## src/rtl/dram_req_arbiter_pkg.sv

```systemverilog
// -----------------------------------------------------------------------------
// dram_req_arbiter_pkg
// Shared definitions for the DRAM request arbiter: the arbitration state
// encoding (also exported on arb_state for debug) and default widths and
// burst limits.
// -----------------------------------------------------------------------------
package dram_req_arbiter_pkg;

  localparam int unsigned ADDR_W_DEF       = 27;
  localparam int unsigned DATA_W_DEF       = 128;
  localparam int unsigned WR_BURST_MAX_DEF = 16;
  localparam int unsigned RD_BURST_MAX_DEF = 8;

  // Encoding is visible on the arb_state debug port, so keep it stable.
  typedef enum logic [2:0] {
    ST_IDLE    = 3'd0,
    ST_WRITE   = 3'd1,
    ST_DRAIN_W = 3'd2,
    ST_READ    = 3'd3,
    ST_DRAIN_R = 3'd4
  } arb_state_t;

endpackage

```

## src/rtl/dram_req_arbiter_if.sv

```systemverilog
// -----------------------------------------------------------------------------
// dram_req_arbiter_if
// Bundles the capture (write) side, readback (read) side and memory-interface
// handshake signals of the DRAM request arbiter.
//   slave  : arbiter view (requests/allowed from clients and memory are inputs,
//            forwarded requests and grants are outputs)
//   master : environment view (capture, readback and memory-interface models)
// -----------------------------------------------------------------------------
interface dram_req_arbiter_if
  import dram_req_arbiter_pkg::*;
#(
  parameter int unsigned ADDR_W = ADDR_W_DEF,
  parameter int unsigned DATA_W = DATA_W_DEF
);

  // capture side
  logic              cap_write_req;
  logic [ADDR_W-1:0] cap_wr_adx;
  logic [DATA_W-1:0] cap_wr_data;
  logic              cap_write_allowed;

  // readback side
  logic              rb_read_req;
  logic [ADDR_W-1:0] rb_rd_adx;
  logic              rb_read_allowed;

  // memory interface
  logic              mem_write_req;
  logic [ADDR_W-1:0] mem_wr_adx;
  logic [DATA_W-1:0] mem_wr_data;
  logic              mem_write_allowed;
  logic              mem_writes_pending;
  logic              mem_read_req;
  logic [ADDR_W-1:0] mem_rd_adx;
  logic              mem_read_allowed;
  logic              mem_reads_pending;

  modport slave (
    input  cap_write_req, cap_wr_adx, cap_wr_data,
    output cap_write_allowed,
    input  rb_read_req, rb_rd_adx,
    output rb_read_allowed,
    output mem_write_req, mem_wr_adx, mem_wr_data,
    input  mem_write_allowed, mem_writes_pending,
    output mem_read_req, mem_rd_adx,
    input  mem_read_allowed, mem_reads_pending
  );

  modport master (
    output cap_write_req, cap_wr_adx, cap_wr_data,
    input  cap_write_allowed,
    output rb_read_req, rb_rd_adx,
    input  rb_read_allowed,
    input  mem_write_req, mem_wr_adx, mem_wr_data,
    output mem_write_allowed, mem_writes_pending,
    input  mem_read_req, mem_rd_adx,
    output mem_read_allowed, mem_reads_pending
  );

endinterface

```

## src/rtl/dram_req_arbiter.sv

```systemverilog
// -----------------------------------------------------------------------------
// dram_req_arbiter
// Arbitrates a capture-side write stream and a readback-side read stream onto
// a single DRAM memory interface. One direction owns the interface at a time;
// the owner is granted by passing its request/allowed handshake straight
// through. When the other side is waiting, the owner is limited to a burst of
// WR_BURST_MAX writes / RD_BURST_MAX reads, after which the arbiter drains the
// memory interface (waits for the pending flag to drop) before turning around.
//
// Ports:
//   clk       : system clock, rising edge
//   reset     : synchronous active-high reset
//   bus       : dram_req_arbiter_if.slave (capture, readback, memory handshakes)
//   mem_mode  : registered direction, 0 = write, 1 = read
//   arb_state : current arbitration state (debug)
// -----------------------------------------------------------------------------
module dram_req_arbiter
  import dram_req_arbiter_pkg::*;
#(
  parameter int unsigned ADDR_W       = ADDR_W_DEF,
  parameter int unsigned DATA_W       = DATA_W_DEF,
  parameter int unsigned WR_BURST_MAX = WR_BURST_MAX_DEF,
  parameter int unsigned RD_BURST_MAX = RD_BURST_MAX_DEF
) (
  input  logic                  clk,
  input  logic                  reset,
  dram_req_arbiter_if.slave     bus,
  output logic                  mem_mode,
  output logic [2:0]            arb_state
);

  localparam int unsigned WR_CNT_W = $clog2(WR_BURST_MAX + 1);
  localparam int unsigned RD_CNT_W = $clog2(RD_BURST_MAX + 1);
  localparam logic [WR_CNT_W-1:0] WR_CNT_MAX = WR_CNT_W'(WR_BURST_MAX);
  localparam logic [RD_CNT_W-1:0] RD_CNT_MAX = RD_CNT_W'(RD_BURST_MAX);

  arb_state_t          r_state;
  arb_state_t          w_state_next;
  logic [WR_CNT_W-1:0] r_wr_cnt;
  logic [RD_CNT_W-1:0] r_rd_cnt;
  logic [WR_CNT_W-1:0] w_wr_cnt_after;
  logic [RD_CNT_W-1:0] w_rd_cnt_after;
  logic                r_mem_mode;
  logic                w_wr_accept;
  logic                w_rd_accept;
  logic                w_wr_limit;
  logic                w_rd_limit;
  logic [ADDR_W-1:0]   w_wr_adx;
  logic [DATA_W-1:0]   w_wr_data;
  logic [ADDR_W-1:0]   w_rd_adx;

  // Address and data are forwarded unconditionally; only the request and
  // allowed strobes are gated by the arbitration state.
  assign w_wr_adx        = bus.cap_wr_adx;
  assign w_wr_data       = bus.cap_wr_data;
  assign w_rd_adx        = bus.rb_rd_adx;
  assign bus.mem_wr_adx  = w_wr_adx;
  assign bus.mem_wr_data = w_wr_data;
  assign bus.mem_rd_adx  = w_rd_adx;

  // Accepts are derived from the raw client/memory strobes so they do not
  // depend on the gated outputs driven below.
  assign w_wr_accept = (r_state == ST_WRITE) && bus.cap_write_req && bus.mem_write_allowed;
  assign w_rd_accept = (r_state == ST_READ)  && bus.rb_read_req   && bus.mem_read_allowed;

  // Burst count including this cycle's accept. Testing the post-accept value
  // lets the exit happen in the same cycle as the last permitted accept, so
  // a waiting side sees exactly WR_BURST_MAX / RD_BURST_MAX transfers go by.
  assign w_wr_cnt_after = (w_wr_accept && (r_wr_cnt != WR_CNT_MAX)) ? r_wr_cnt + 1'b1 : r_wr_cnt;
  assign w_rd_cnt_after = (w_rd_accept && (r_rd_cnt != RD_CNT_MAX)) ? r_rd_cnt + 1'b1 : r_rd_cnt;
  assign w_wr_limit     = (w_wr_cnt_after == WR_CNT_MAX);
  assign w_rd_limit     = (w_rd_cnt_after == RD_CNT_MAX);

  // Next state and handshake gating.
  always_comb begin
    w_state_next          = r_state;
    bus.mem_write_req     = 1'b0;
    bus.cap_write_allowed = 1'b0;
    bus.mem_read_req      = 1'b0;
    bus.rb_read_allowed   = 1'b0;

    case (r_state)
      ST_IDLE: begin
        if (bus.cap_write_req) begin
          w_state_next = ST_WRITE;
        end else if (bus.rb_read_req) begin
          w_state_next = ST_READ;
        end
      end

      ST_WRITE: begin
        bus.mem_write_req     = bus.cap_write_req;
        bus.cap_write_allowed = bus.mem_write_allowed;
        if ((bus.rb_read_req && (!bus.cap_write_req || w_wr_limit)) ||
            (!bus.rb_read_req && !bus.cap_write_req)) begin
          w_state_next = ST_DRAIN_W;
        end
      end

      ST_DRAIN_W: begin
        // After a write burst the reader gets priority.
        if (!bus.mem_writes_pending) begin
          if (bus.rb_read_req) begin
            w_state_next = ST_READ;
          end else if (bus.cap_write_req) begin
            w_state_next = ST_WRITE;
          end else begin
            w_state_next = ST_IDLE;
          end
        end
      end

      ST_READ: begin
        bus.mem_read_req    = bus.rb_read_req;
        bus.rb_read_allowed = bus.mem_read_allowed;
        if ((bus.cap_write_req && (!bus.rb_read_req || w_rd_limit)) ||
            (!bus.cap_write_req && !bus.rb_read_req)) begin
          w_state_next = ST_DRAIN_R;
        end
      end

      ST_DRAIN_R: begin
        // After a read burst the writer gets priority.
        if (!bus.mem_reads_pending) begin
          if (bus.cap_write_req) begin
            w_state_next = ST_WRITE;
          end else if (bus.rb_read_req) begin
            w_state_next = ST_READ;
          end else begin
            w_state_next = ST_IDLE;
          end
        end
      end

      default: begin
        w_state_next = ST_IDLE;
      end
    endcase
  end

  always_ff @(posedge clk) begin
    if (reset) begin
      r_state    <= ST_IDLE;
      r_wr_cnt   <= '0;
      r_rd_cnt   <= '0;
      r_mem_mode <= 1'b0;
    end else begin
      r_state <= w_state_next;

      // Counters restart on every entry into their burst state.
      if ((w_state_next == ST_WRITE) && (r_state != ST_WRITE)) begin
        r_wr_cnt <= '0;
      end else if (r_state == ST_WRITE) begin
        r_wr_cnt <= w_wr_cnt_after;
      end

      if ((w_state_next == ST_READ) && (r_state != ST_READ)) begin
        r_rd_cnt <= '0;
      end else if (r_state == ST_READ) begin
        r_rd_cnt <= w_rd_cnt_after;
      end

      // Direction flips only on entry into a burst state; drain states
      // guarantee the opposite side has no pending traffic by then.
      if ((w_state_next == ST_READ) && (r_state != ST_READ)) begin
        r_mem_mode <= 1'b1;
      end else if ((w_state_next == ST_WRITE) && (r_state != ST_WRITE)) begin
        r_mem_mode <= 1'b0;
      end
    end
  end

  assign mem_mode  = r_mem_mode;
  assign arb_state = r_state;

endmodule
```

## src/flat_wrapper.sv

```systemverilog
// flat-port wrapper written by rule: the top's interface ports become plain ports
module dram_req_arbiter_flat import dram_req_arbiter_pkg::*;
#(
  parameter int unsigned ADDR_W       = ADDR_W_DEF,
  parameter int unsigned DATA_W       = DATA_W_DEF,
  parameter int unsigned WR_BURST_MAX = WR_BURST_MAX_DEF,
  parameter int unsigned RD_BURST_MAX = RD_BURST_MAX_DEF
)
  (clk, reset, mem_mode, arb_state, bus_cap_write_req, bus_cap_wr_adx, bus_cap_wr_data, bus_cap_write_allowed, bus_rb_read_req, bus_rb_rd_adx, bus_rb_read_allowed, bus_mem_write_req, bus_mem_wr_adx, bus_mem_wr_data, bus_mem_write_allowed, bus_mem_writes_pending, bus_mem_read_req, bus_mem_rd_adx, bus_mem_read_allowed, bus_mem_reads_pending);
  dram_req_arbiter_if #(.ADDR_W(ADDR_W), .DATA_W(DATA_W)) bus_i ();
  input  logic clk;
  input  logic reset;
  output logic mem_mode;
  output logic [2:0] arb_state;
  input wire logic [$bits(bus_i.cap_write_req)-1:0] bus_cap_write_req;
  input wire logic [$bits(bus_i.cap_wr_adx)-1:0] bus_cap_wr_adx;
  input wire logic [$bits(bus_i.cap_wr_data)-1:0] bus_cap_wr_data;
  output wire logic [$bits(bus_i.cap_write_allowed)-1:0] bus_cap_write_allowed;
  input wire logic [$bits(bus_i.rb_read_req)-1:0] bus_rb_read_req;
  input wire logic [$bits(bus_i.rb_rd_adx)-1:0] bus_rb_rd_adx;
  output wire logic [$bits(bus_i.rb_read_allowed)-1:0] bus_rb_read_allowed;
  output wire logic [$bits(bus_i.mem_write_req)-1:0] bus_mem_write_req;
  output wire logic [$bits(bus_i.mem_wr_adx)-1:0] bus_mem_wr_adx;
  output wire logic [$bits(bus_i.mem_wr_data)-1:0] bus_mem_wr_data;
  input wire logic [$bits(bus_i.mem_write_allowed)-1:0] bus_mem_write_allowed;
  input wire logic [$bits(bus_i.mem_writes_pending)-1:0] bus_mem_writes_pending;
  output wire logic [$bits(bus_i.mem_read_req)-1:0] bus_mem_read_req;
  output wire logic [$bits(bus_i.mem_rd_adx)-1:0] bus_mem_rd_adx;
  input wire logic [$bits(bus_i.mem_read_allowed)-1:0] bus_mem_read_allowed;
  input wire logic [$bits(bus_i.mem_reads_pending)-1:0] bus_mem_reads_pending;
  assign bus_i.cap_write_req = bus_cap_write_req;
  assign bus_i.cap_wr_adx = bus_cap_wr_adx;
  assign bus_i.cap_wr_data = bus_cap_wr_data;
  assign bus_cap_write_allowed = bus_i.cap_write_allowed;
  assign bus_i.rb_read_req = bus_rb_read_req;
  assign bus_i.rb_rd_adx = bus_rb_rd_adx;
  assign bus_rb_read_allowed = bus_i.rb_read_allowed;
  assign bus_mem_write_req = bus_i.mem_write_req;
  assign bus_mem_wr_adx = bus_i.mem_wr_adx;
  assign bus_mem_wr_data = bus_i.mem_wr_data;
  assign bus_i.mem_write_allowed = bus_mem_write_allowed;
  assign bus_i.mem_writes_pending = bus_mem_writes_pending;
  assign bus_mem_read_req = bus_i.mem_read_req;
  assign bus_mem_rd_adx = bus_i.mem_rd_adx;
  assign bus_i.mem_read_allowed = bus_mem_read_allowed;
  assign bus_i.mem_reads_pending = bus_mem_reads_pending;
  dram_req_arbiter #(.ADDR_W(ADDR_W), .DATA_W(DATA_W), .WR_BURST_MAX(WR_BURST_MAX), .RD_BURST_MAX(RD_BURST_MAX)) u_core (.clk(clk), .reset(reset), .bus(bus_i), .mem_mode(mem_mode), .arb_state(arb_state));
endmodule
```

## config.mk

```make
export PLATFORM = asap7
export DESIGN_NAME = dram_req_arbiter_flat
export DESIGN_NICKNAME = d
export VERILOG_FILES = /design/src/rtl/dram_req_arbiter_pkg.sv /design/src/rtl/dram_req_arbiter_if.sv /design/src/rtl/dram_req_arbiter.sv /design/src/flat_wrapper.sv
export SDC_FILE = /design/constraint.sdc
export NUM_CORES = 1
export LEC_CHECK = 0
export BUFFER_PORTS_ARGS = -buffer_cell BUFx2_ASAP7_75t_R
export CORE_MARGIN = 2
export CORE_UTILIZATION = 29
export CORNER = WC
export DETAILED_ROUTE_END_ITERATION = 7
export GPL_TIMING_DRIVEN = 0
export PLACE_DENSITY = 0.84
export REMOVE_ABC_BUFFERS = 1
export SYNTH_ARGS = -nofsm -noshare
export SYNTH_HDL_FRONTEND = slang
export SYNTH_SLANG_ARGS = --single-unit
```

## constraint.sdc

```tcl
# times in ps, capacitances in fF
create_clock -name clk -period 510 [get_ports clk]
set_clock_uncertainty 10 [all_clocks]
set_input_delay 51 -clock clk [delete_from_list [all_inputs] [get_ports clk]]
set_output_delay 51 -clock clk [all_outputs]
set_load 3 [all_outputs]
```

==> flow_summary.toml, run 1 <==
[run_status]
status = "completed"

[cells_and_area]
drive_above_1_share = 0.474
syn_to_final_growth_pct = -40.1
fillCellCount = 365
n_antenna_cell = 0
nNetsFinal = 305

[hold_path]
holdCritPathClass = "input port to register"

[clock_network]
path_clk_slew_ps = 38
cts_buffers = 3
tritoncts = "built"
clk_latency_ps = 63
ctsLongestPathBuffers = 2
cts-resized-gates = 0
root_buffer = "BUFx2"
htreeDepth = 1
clkSinkCount = 13

[routing]
viasPerCell = 10.4
vias = 1886
wl_per_cell_um = 19.8
drt_iter0_markers = 60
drtPass1Iterations = 4
drc = 0
drt-total-wl_um = 3610
ant_nets = 0

[sta]
hold_viol = 0
fin_crit_sh = 0.942
rsz0062_at_grt = "no"
setup_viol = 0
whs_ps = 23.3
maxSlewHeadroom = 0.611
slew_violations = 0
max_freq_mhz = 2080
finalSetupTns_ps = 0
tightest_slew_ps = 125
fin_crit_ps = 481

[synthesis]
seq_area_frac_synth = 0.148
synth_seq_cells = 13
synthDistinctLibCells = 27
syn_area_sq_um = 25.6
avgSynthCellArea_sq_um = 0.0914
yosysWarnings = 1
synth_cells = 280

[grt]
grt_pass1_vias = 1278
overflow = 0
grt_max_degree = 11
track_usage = 0.230
grt_pass1_wl_um = 3820

[floorplanning]
die-area_sq_um = 179
die_height_um = 13.4
die_w_um = 13.4
core_sq_um = 85.8
initial_core_util = 0.299
ios = 380
rows = 34

[pwr]
combPwrFrac = 0.274
p_int_uw = 38.6
powerDensity_mw_per_mm2 = 3710
p_sw_frac = 0.318
pwr-share-clk = 0.250
p_leak_nw = 187
seq_power_share = 0.475
ir_drop_mv = 0.560
net-switching-power_uw = 18.1
fin_total_pwr_uw = 56.9

[setup_path]
startpoint_type = "register"
endpoint_kind = "register"
cp.arrival_ps = 513
critPathMaxFanout = 10
crit_required_ps = 543
rrSetupSlack_ps = 29
path_class = "register to register"

[run]
drv.max_cap_violation_count = 0

[placed_design]
io_buffers = 15
globalplace.congestion = 0.849
hpwl_um = 3530
[layout make-up]
| class | instances | area, sq um | share of cell area |
|---|---|---|---|
| Timing Repair Buffer | 16 | 1.17 | 0.0760 |
| Tap cell | 68 | 1.98 | 0.129 |
| Inverter | 12 | 0.554 | 0.0361 |
| Sequential cell | 13 | 3.79 | 0.247 |
| Clock buffer | 4 | 0.292 | 0.0190 |
| Multi-Input combinational cell | 69 | 7.55 | 0.492 |
[cells by family after synthesis]
| kind of cell | count (synthesis) | share of synthesized area |
|---|---|---|
| compound gates | 22 | 0.101 |
| flops | 13 | 0.148 |
| buf+inv | 198 | 0.557 |
| xor+xnor | 6 | 0.0382 |
| simple gates | 41 | 0.155 |
[timing repair]
action,4_1_cts,5_1_grt
endpoints found under the hold margin,0,1
hold buffers,0,1
setup buffers,0,0
setup endpoints to repair,0,0
[worst paths after layout]
kind	startpoint	to	cells past startpoint
max	u_core.arb_state[2]	u_core.arb_state[1]	6
max reg2reg	u_core.arb_state[2]	u_core.arb_state[1]	6
min	reset	u_core.arb_state[1]	3
min reg2reg	u_core.r_rd_cnt[1]	u_core.r_rd_cnt[1]	2
[power by group through the flow]
| stage | registers (mW) | clock network [mW] | logic [mW] |
|---|---|---|---|
| floorplan | 0.0277 | 0 | 0.0111 |
| global placement | 0.0279 | 0 | 0.0151 |
| detailed placement | 0.0280 | 0 | 0.0152 |
| CTS | 0.0270 | 0.0140 | 0.0152 |
| global route | 0.0271 | 0.0147 | 0.0161 |
| finish | 0.0271 | 0.0143 | 0.0156 |
[sequential cells by signal (all words and copies together), names as in the netlist]
register,count
u_core.r_wr_cnt,5
u_core.r_rd_cnt,4
u_core.mem_mode,1
u_core.arb_state,3
[per-stage QoR]
stage / instances / setup slack [ps] / utilization / area (sq um)
final: 182 / 29.5 / 0.179 / 15.3
after global routing: 182 / 18.0 / 0.179 / 15.3
after CTS: 181 / 32.4 / 0.178 / 15.3
after detailed placement: 177 / 35.5 / 0.175 / 15.0
after global placement: 177 / 41.1 / 0.175 / 15.0
after floorplan: 94 / 53.0 / - / 11.9
[routing by layer]
metal  routed length, um  GRT usage  vias up  part of all wire
M1                     -          -      374                 -
M2                   122     0.0409      568             0.034
M3                   151     0.0273      303             0.042
M4                  1140      0.415      399              0.32
M5                  1810      0.702      190              0.50
M6                   252      0.150       52             0.070
M7                   133     0.0674        -             0.037
[cell usage after synthesis]
master,n,share of area
XOR2x2,3,0.019
NOR2x1,2,0.0068
AND4x2,4,0.018
OR4x1,4,0.016
DFFHQNx1,13,0.15
OR2x4,1,0.0046
BUFx6f,2,0.011
OAI21x1,3,0.014
AO31x2,1,0.0091
INVx2,2,0.0046
AOI21x1,2,0.0091
XNOR2x1,1,0.0068
OR4x2,2,0.0091
AND4x1,1,0.0040
OR3x1,3,0.010
INVx1,10,0.017
AND2x2,8,0.027
AOI211x1,2,0.014
OR5x1,2,0.0091
OA211x2,4,0.018
BUFx2,184,0.52
AO21x1,4,0.014
NAND2x2,1,0.0057
AND3x1,7,0.024
XNOR2x2,2,0.013
NAND2x1,6,0.021
OA21x2,6,0.024
[worst max-delay path: stages (launching register included)]
cell and delay [ps]:
DFFHQNx1 133, NAND2x2 25, OR4x2 83, OR4x1 70, XNOR2x1 41, OR5x1 79
AOI21x1 19
[placed cells by master, fill, tap and decap left out, types with 3 or more instances in the layout]
| cell type | n |
|---|---|
| BUFx2 | 20 |
| DFFHQNx1 | 13 |
| INVx1 | 10 |
| AND2x2 | 8 |
| AND3x1 | 7 |
| NAND2x1 | 6 |
| OA21x2 | 6 |
| AND4x2 | 4 |
| OA211x2 | 4 |
| OR4x1 | 4 |
| AO21x1 | 4 |
| XOR2x2 | 3 |
| OR3x1 | 3 |
| OAI21x1 | 3 |
No activity file was read; power rests on OpenSTA's default activity.
==> run 2: changes to the inputs <==
--- a/config.mk
+++ b/config.mk
@@ -6,6 +6,8 @@
 export NUM_CORES = 1
 export LEC_CHECK = 0
 export BUFFER_PORTS_ARGS = -buffer_cell BUFx2_ASAP7_75t_R
+export CAP_MARGIN = 0
+export CORE_ASPECT_RATIO = 0.75
 export CORE_MARGIN = 2
 export CORE_UTILIZATION = 29
 export CORNER = WC
==> flow_summary.toml, run 2 (synthesis gave the netlist of run 1 again) <==
[run_status]
status = "completed"

[sta]
rsz0062_at_grt = "no"
fin_crit_ps = 479
max_freq_mhz = 2090
whs_ps = 19.6
finalSetupTns_ps = 0
maxSlewHeadroom = 0.611
tightest_slew_ps = 125
setup_viol = 0
timing.final.ws_setup_ps = 31.1
hold_viol = 0
slew_violations = 0
fin_crit_sh = 0.939

[clock_network]
clk_latency_ps = 72
clkSinkCount = 13
path_clk_slew_ps = 27
ctsLongestPathBuffers = 2
tritoncts = "built"
htreeDepth = 1
root_buffer = "BUFx4"
cts_buffers = 3
post-cts-setup-buffer-count = 0
cts-resized-gates = 0

[cells_and_area]
nNetsFinal = 305
regMostFlops = "u_core.r_wr_cnt"
largest_register_ffs = 5
fillCellCount = 354
drive_above_1_share = 0.474
final_common_cell = "BUFx2"
syn_to_final_growth_pct = -40.4
final_cell_mix = "BUFx2 (16), DFFHQNx1 (13), INVx1 (10)"
stdcell_area_sq_um = 15.3
n_antenna_cell = 0

[grt]
grt_max_degree = 11
overflow = 0
grt_pass1_vias = 1219
track_usage = 0.224
grt_pass1_wl_um = 3820

[setup_path]
rrSetupSlack_ps = 31
critPathMaxFanout = 10
crit_end = "u_core.arb_state[1]"
crit_start = "u_core.arb_state[2]"
rr_worst_depth = 6
worstReg2RegStart = "u_core.arb_state[2]"
path_class = "register to register"
timing.rr.end = "u_core.arb_state[1]"
endpoint_kind = "register"
crit_required_ps = 553
startpoint_type = "register"
cp.arrival_ps = 521

[run]
drv.max_cap_violation_count = 0

[placed_design]
io_buffers = 15
globalplace.congestion = 0.789
postPlaceCellArea_sq_um = 14.7
hpwl_um = 3470
place_ws_ps = 37.1

[floorplanning]
core_sq_um = 84.1
die-area_sq_um = 180
ios = 380
die_w_um = 14.8
initial_core_util = 0.304
rows = 29
die_height_um = 12.1

[pwr]
powerDensity_mw_per_mm2 = 4300
ir_drop_mv = 0.924
fin_total_pwr_uw = 65.7
p_leak_nw = 192

[routing]
drt-total-wl_um = 3540
drtPass1Iterations = 4
drc = 0
viasPerCell = 10.4
drt_iter0_markers = 86
ant_nets = 0
wl_per_cell_um = 20.6
vias = 1790

[hold_path]
holdCritPathClass = "input port to register"
[run 2: power by group]
group	leakage, nW	internal (mW)	switching, mW
registers	33.4	0.0252	0.00189
logic	149	0.00733	0.00789
clock network	9.19	0.0147	0.00849
[run 2: repair_timing]
item,CTS,global route
endpoints found under the setup margin,0,0
hold buffers,1,0
endpoints found under the hold margin,2,0
[run 2: worst min-delay path by stage]
| stage | startpoint | endpoint | slack [ps] | depth (start not counted) |
|---|---|---|---|---|
| 2_1_floorplan | reset | u_core.arb_state[1] | 32 | 1 |
| 3_3_place_gp | reset | u_core.arb_state[1] | 72 | 2 |
| 3_5_place_dp | reset | u_core.arb_state[1] | 73 | 2 |
| 4_1_cts | reset | u_core.arb_state[1] | 21 | 3 |
| 5_1_grt | reset | u_core.r_wr_cnt[1] | 24 | 3 |
| 6_report | reset | u_core.arb_state[1] | 20 | 3 |
[run 2: layout make-up]
class,count,area [sq um],share of cell area
multi-input combinational,69,7.55,0.495
sequential,13,3.79,0.248
tap,58,1.69,0.111
timing repair buffer,16,1.17,0.0764
inverter,12,0.554,0.0363
clock buffer,4,0.510,0.0334
[run 2: critical path, cell delays in order, from the launching register on]
cell and delay (ps):
DFFHQNx1 129, NAND2x2 24, OR4x2 84, OR4x1 70, XNOR2x1 42, OR5x1 80, AOI21x1 21
[run 2: through the flow]
step / util / std cells
floorplan: - / 94
finish: 0.181 / 172
global placement: 0.174 / 167
global route: 0.181 / 172
CTS: 0.181 / 172
detailed placement: 0.174 / 167
[run 2: metal layers]
metal,routed length (um),GRT usage,vias up
M7,159,0.0756,-
M6,327,0.192,58
M5,1630,0.633,224
M4,1140,0.412,369
M3,165,0.0285,245
M2,127,0.0411,519
M1,-,-,375
==> run 3: changes to the inputs <==
--- a/config.mk
+++ b/config.mk
@@ -9,11 +9,11 @@
 export CAP_MARGIN = 0
 export CORE_ASPECT_RATIO = 0.75
 export CORE_MARGIN = 2
-export CORE_UTILIZATION = 29
+export CORE_UTILIZATION = 25
 export CORNER = WC
 export DETAILED_ROUTE_END_ITERATION = 7
 export GPL_TIMING_DRIVEN = 0
-export PLACE_DENSITY = 0.84
+export PLACE_DENSITY = 0.74
 export REMOVE_ABC_BUFFERS = 1
 export SYNTH_ARGS = -nofsm -noshare
 export SYNTH_HDL_FRONTEND = slang
==> flow_summary.toml, run 3 (synthesis gave the netlist of run 1 again) <==
[floorplanning]
core_sq_um = 97.2
ios = 380
initial_core_util = 0.263
die_w_um = 15.7
die-area_sq_um = 200
die_height_um = 12.8
rows = 31

[run]
drv.max_cap_violation_count = 0

[cells_and_area]
n_antenna_cell = 0
final_core_util = 0.157
final_cell_mix = "BUFx2 (17), DFFHQNx1 (13), INVx1 (10)"
final_common_cell = "BUFx2"
syn_to_final_growth_pct = -40.4
seq_area_sq_um = 3.79
regMostFlops = "u_core.r_wr_cnt"
largest_register_ffs = 5
multiInputGateArea_sq_um = 7.55
fillCellCount = 414
nNetsFinal = 305
drive_above_1_share = 0.474

[sta]
slew_violations = 0
setup_viol = 0
rsz0062_at_grt = "no"
maxSlewHeadroom = 0.607
fin_crit_sh = 0.933
hold_viol = 0
tightest_slew_ps = 126
finalSetupTns_ps = 0
max_freq_mhz = 2100
fin_crit_ps = 476

[setup_path]
crit_buf_inv = 0
critPathMaxFanout = 10
timing.rr.end = "u_core.arb_state[1]"
rr_worst_depth = 6
rrSetupSlack_ps = 34
endpoint_kind = "register"
crit_chain = "NAND2x2, OR4x2, OR4x1, XNOR2x1, OR5x1, AOI21x1"
critPathTopFamily = "simple AND/OR/NAND/NOR gates"
critical_path.max_stage_delay_ps = 129
worstReg2RegStart = "u_core.arb_state[2]"
cp.arrival_ps = 520
crit_required_ps = 554
startpoint_type = "register"
path_class = "register to register"
cpMaxStageDelayCell = "DFFHQNx1"

[pwr]
ir_drop_mv = 0.681
fin_total_pwr_uw = 60.5
powerDensity_mw_per_mm2 = 3970
p_leak_nw = 189

[placed_design]
hpwl_um = 3520
globalplace.congestion = 0.847
io_buffers = 15

[hold_path]
min_to = "u_core.arb_state[1]"
holdCritPathClass = "input port to register"
hp-start = "reset"
min_path_cells = 3

[clock_network]
htreeDepth = 1
ctsLongestPathBuffers = 2
path_clk_slew_ps = 28
tritoncts = "built"
clkSinkCount = 13
root_buffer = "BUFx4"
cts-resized-gates = 0
clk_latency_ps = 71
cts_buffers = 3

[routing]
drt_iter0_markers = 95
ant_nets = 0
wl_m2_um = 126
wl_m3_um = 152
wl_per_cell_um = 20.4
vias = 1824
dr_wl_m4_um = 1210
drtPass1Iterations = 4
drt-total-wl_um = 3590
drc = 0
viasPerCell = 10.4

[grt]
grt_pass1_wl_um = 3870
track_usage = 0.206
grt_pass1_vias = 1232
grt_max_degree = 11
overflow = 0

[run_status]
status = "completed"
-- run 3: worst max-delay path by stage --
stage / startpoint / to / slack (ps) / cells after the start
global route: u_core.arb_state[2] / u_core.arb_state[1] / 18 / 6
global placement: u_core.arb_state[2] / u_core.arb_state[1] / 37 / 6
CTS: u_core.arb_state[2] / u_core.arb_state[1] / 38 / 6
detailed placement: u_core.arb_state[2] / u_core.arb_state[1] / 36 / 6
finish: u_core.arb_state[2] / u_core.arb_state[1] / 34 / 6
floorplan: u_core.arb_state[2] / u_core.arb_state[1] / 53 / 6
-- run 3: per-layer routing --
metal | GRT usage | share of wire
M2 | 0.0409 | 0.035
M3 | 0.0267 | 0.042
M4 | 0.391 | 0.34
M5 | 0.614 | 0.49
M6 | 0.138 | 0.069
M7 | 0.0401 | 0.028
-- run 3: area by class of cell --
| cell class | count | area share |
|---|---|---|
| inverter | 12 | 0.0363 |
| tap | 62 | 0.119 |
| timing repair buffer | 16 | 0.0765 |
| clock buffer | 4 | 0.0249 |
| multi-input combinational | 69 | 0.495 |
| sequential | 13 | 0.249 |
-- run 3: worst reg2reg max path, delay by kind of cell (launching register included) --
family / cells / stage delay (ps)
AND/OR/NAND/NOR: 4 / 259
flip-flops: 1 / 129
XOR/XNOR: 1 / 41
AO/OA/AOI/OAI: 1 / 19
-- run 3: repair_timing --
item,4_1_cts,5_1_grt
setup buffers,0,0
endpoints found under the hold margin,2,0
hold buffers,1,0
-- run 3: report_power, final --
part | leakage [nW] | internal (mW) | switching [mW]
clock network | 5.89 | 0.00975 | 0.00814
logic | 149 | 0.00734 | 0.00790
registers | 33.4 | 0.0253 | 0.00196
-- run 3: stage by stage --
stage          area (sq um)  cells  hold slack, ps  setup WS, ps
2_1_floorplan          11.9     94            32.3          53.0
6_report               15.3    176            17.4          34.3
4_1_cts                15.3    176            18.2          38.1
3_5_place_dp           14.8    171            73.2          35.6
3_3_place_gp           14.8    171            73.3          37.0
5_1_grt                15.3    176            19.2          17.6
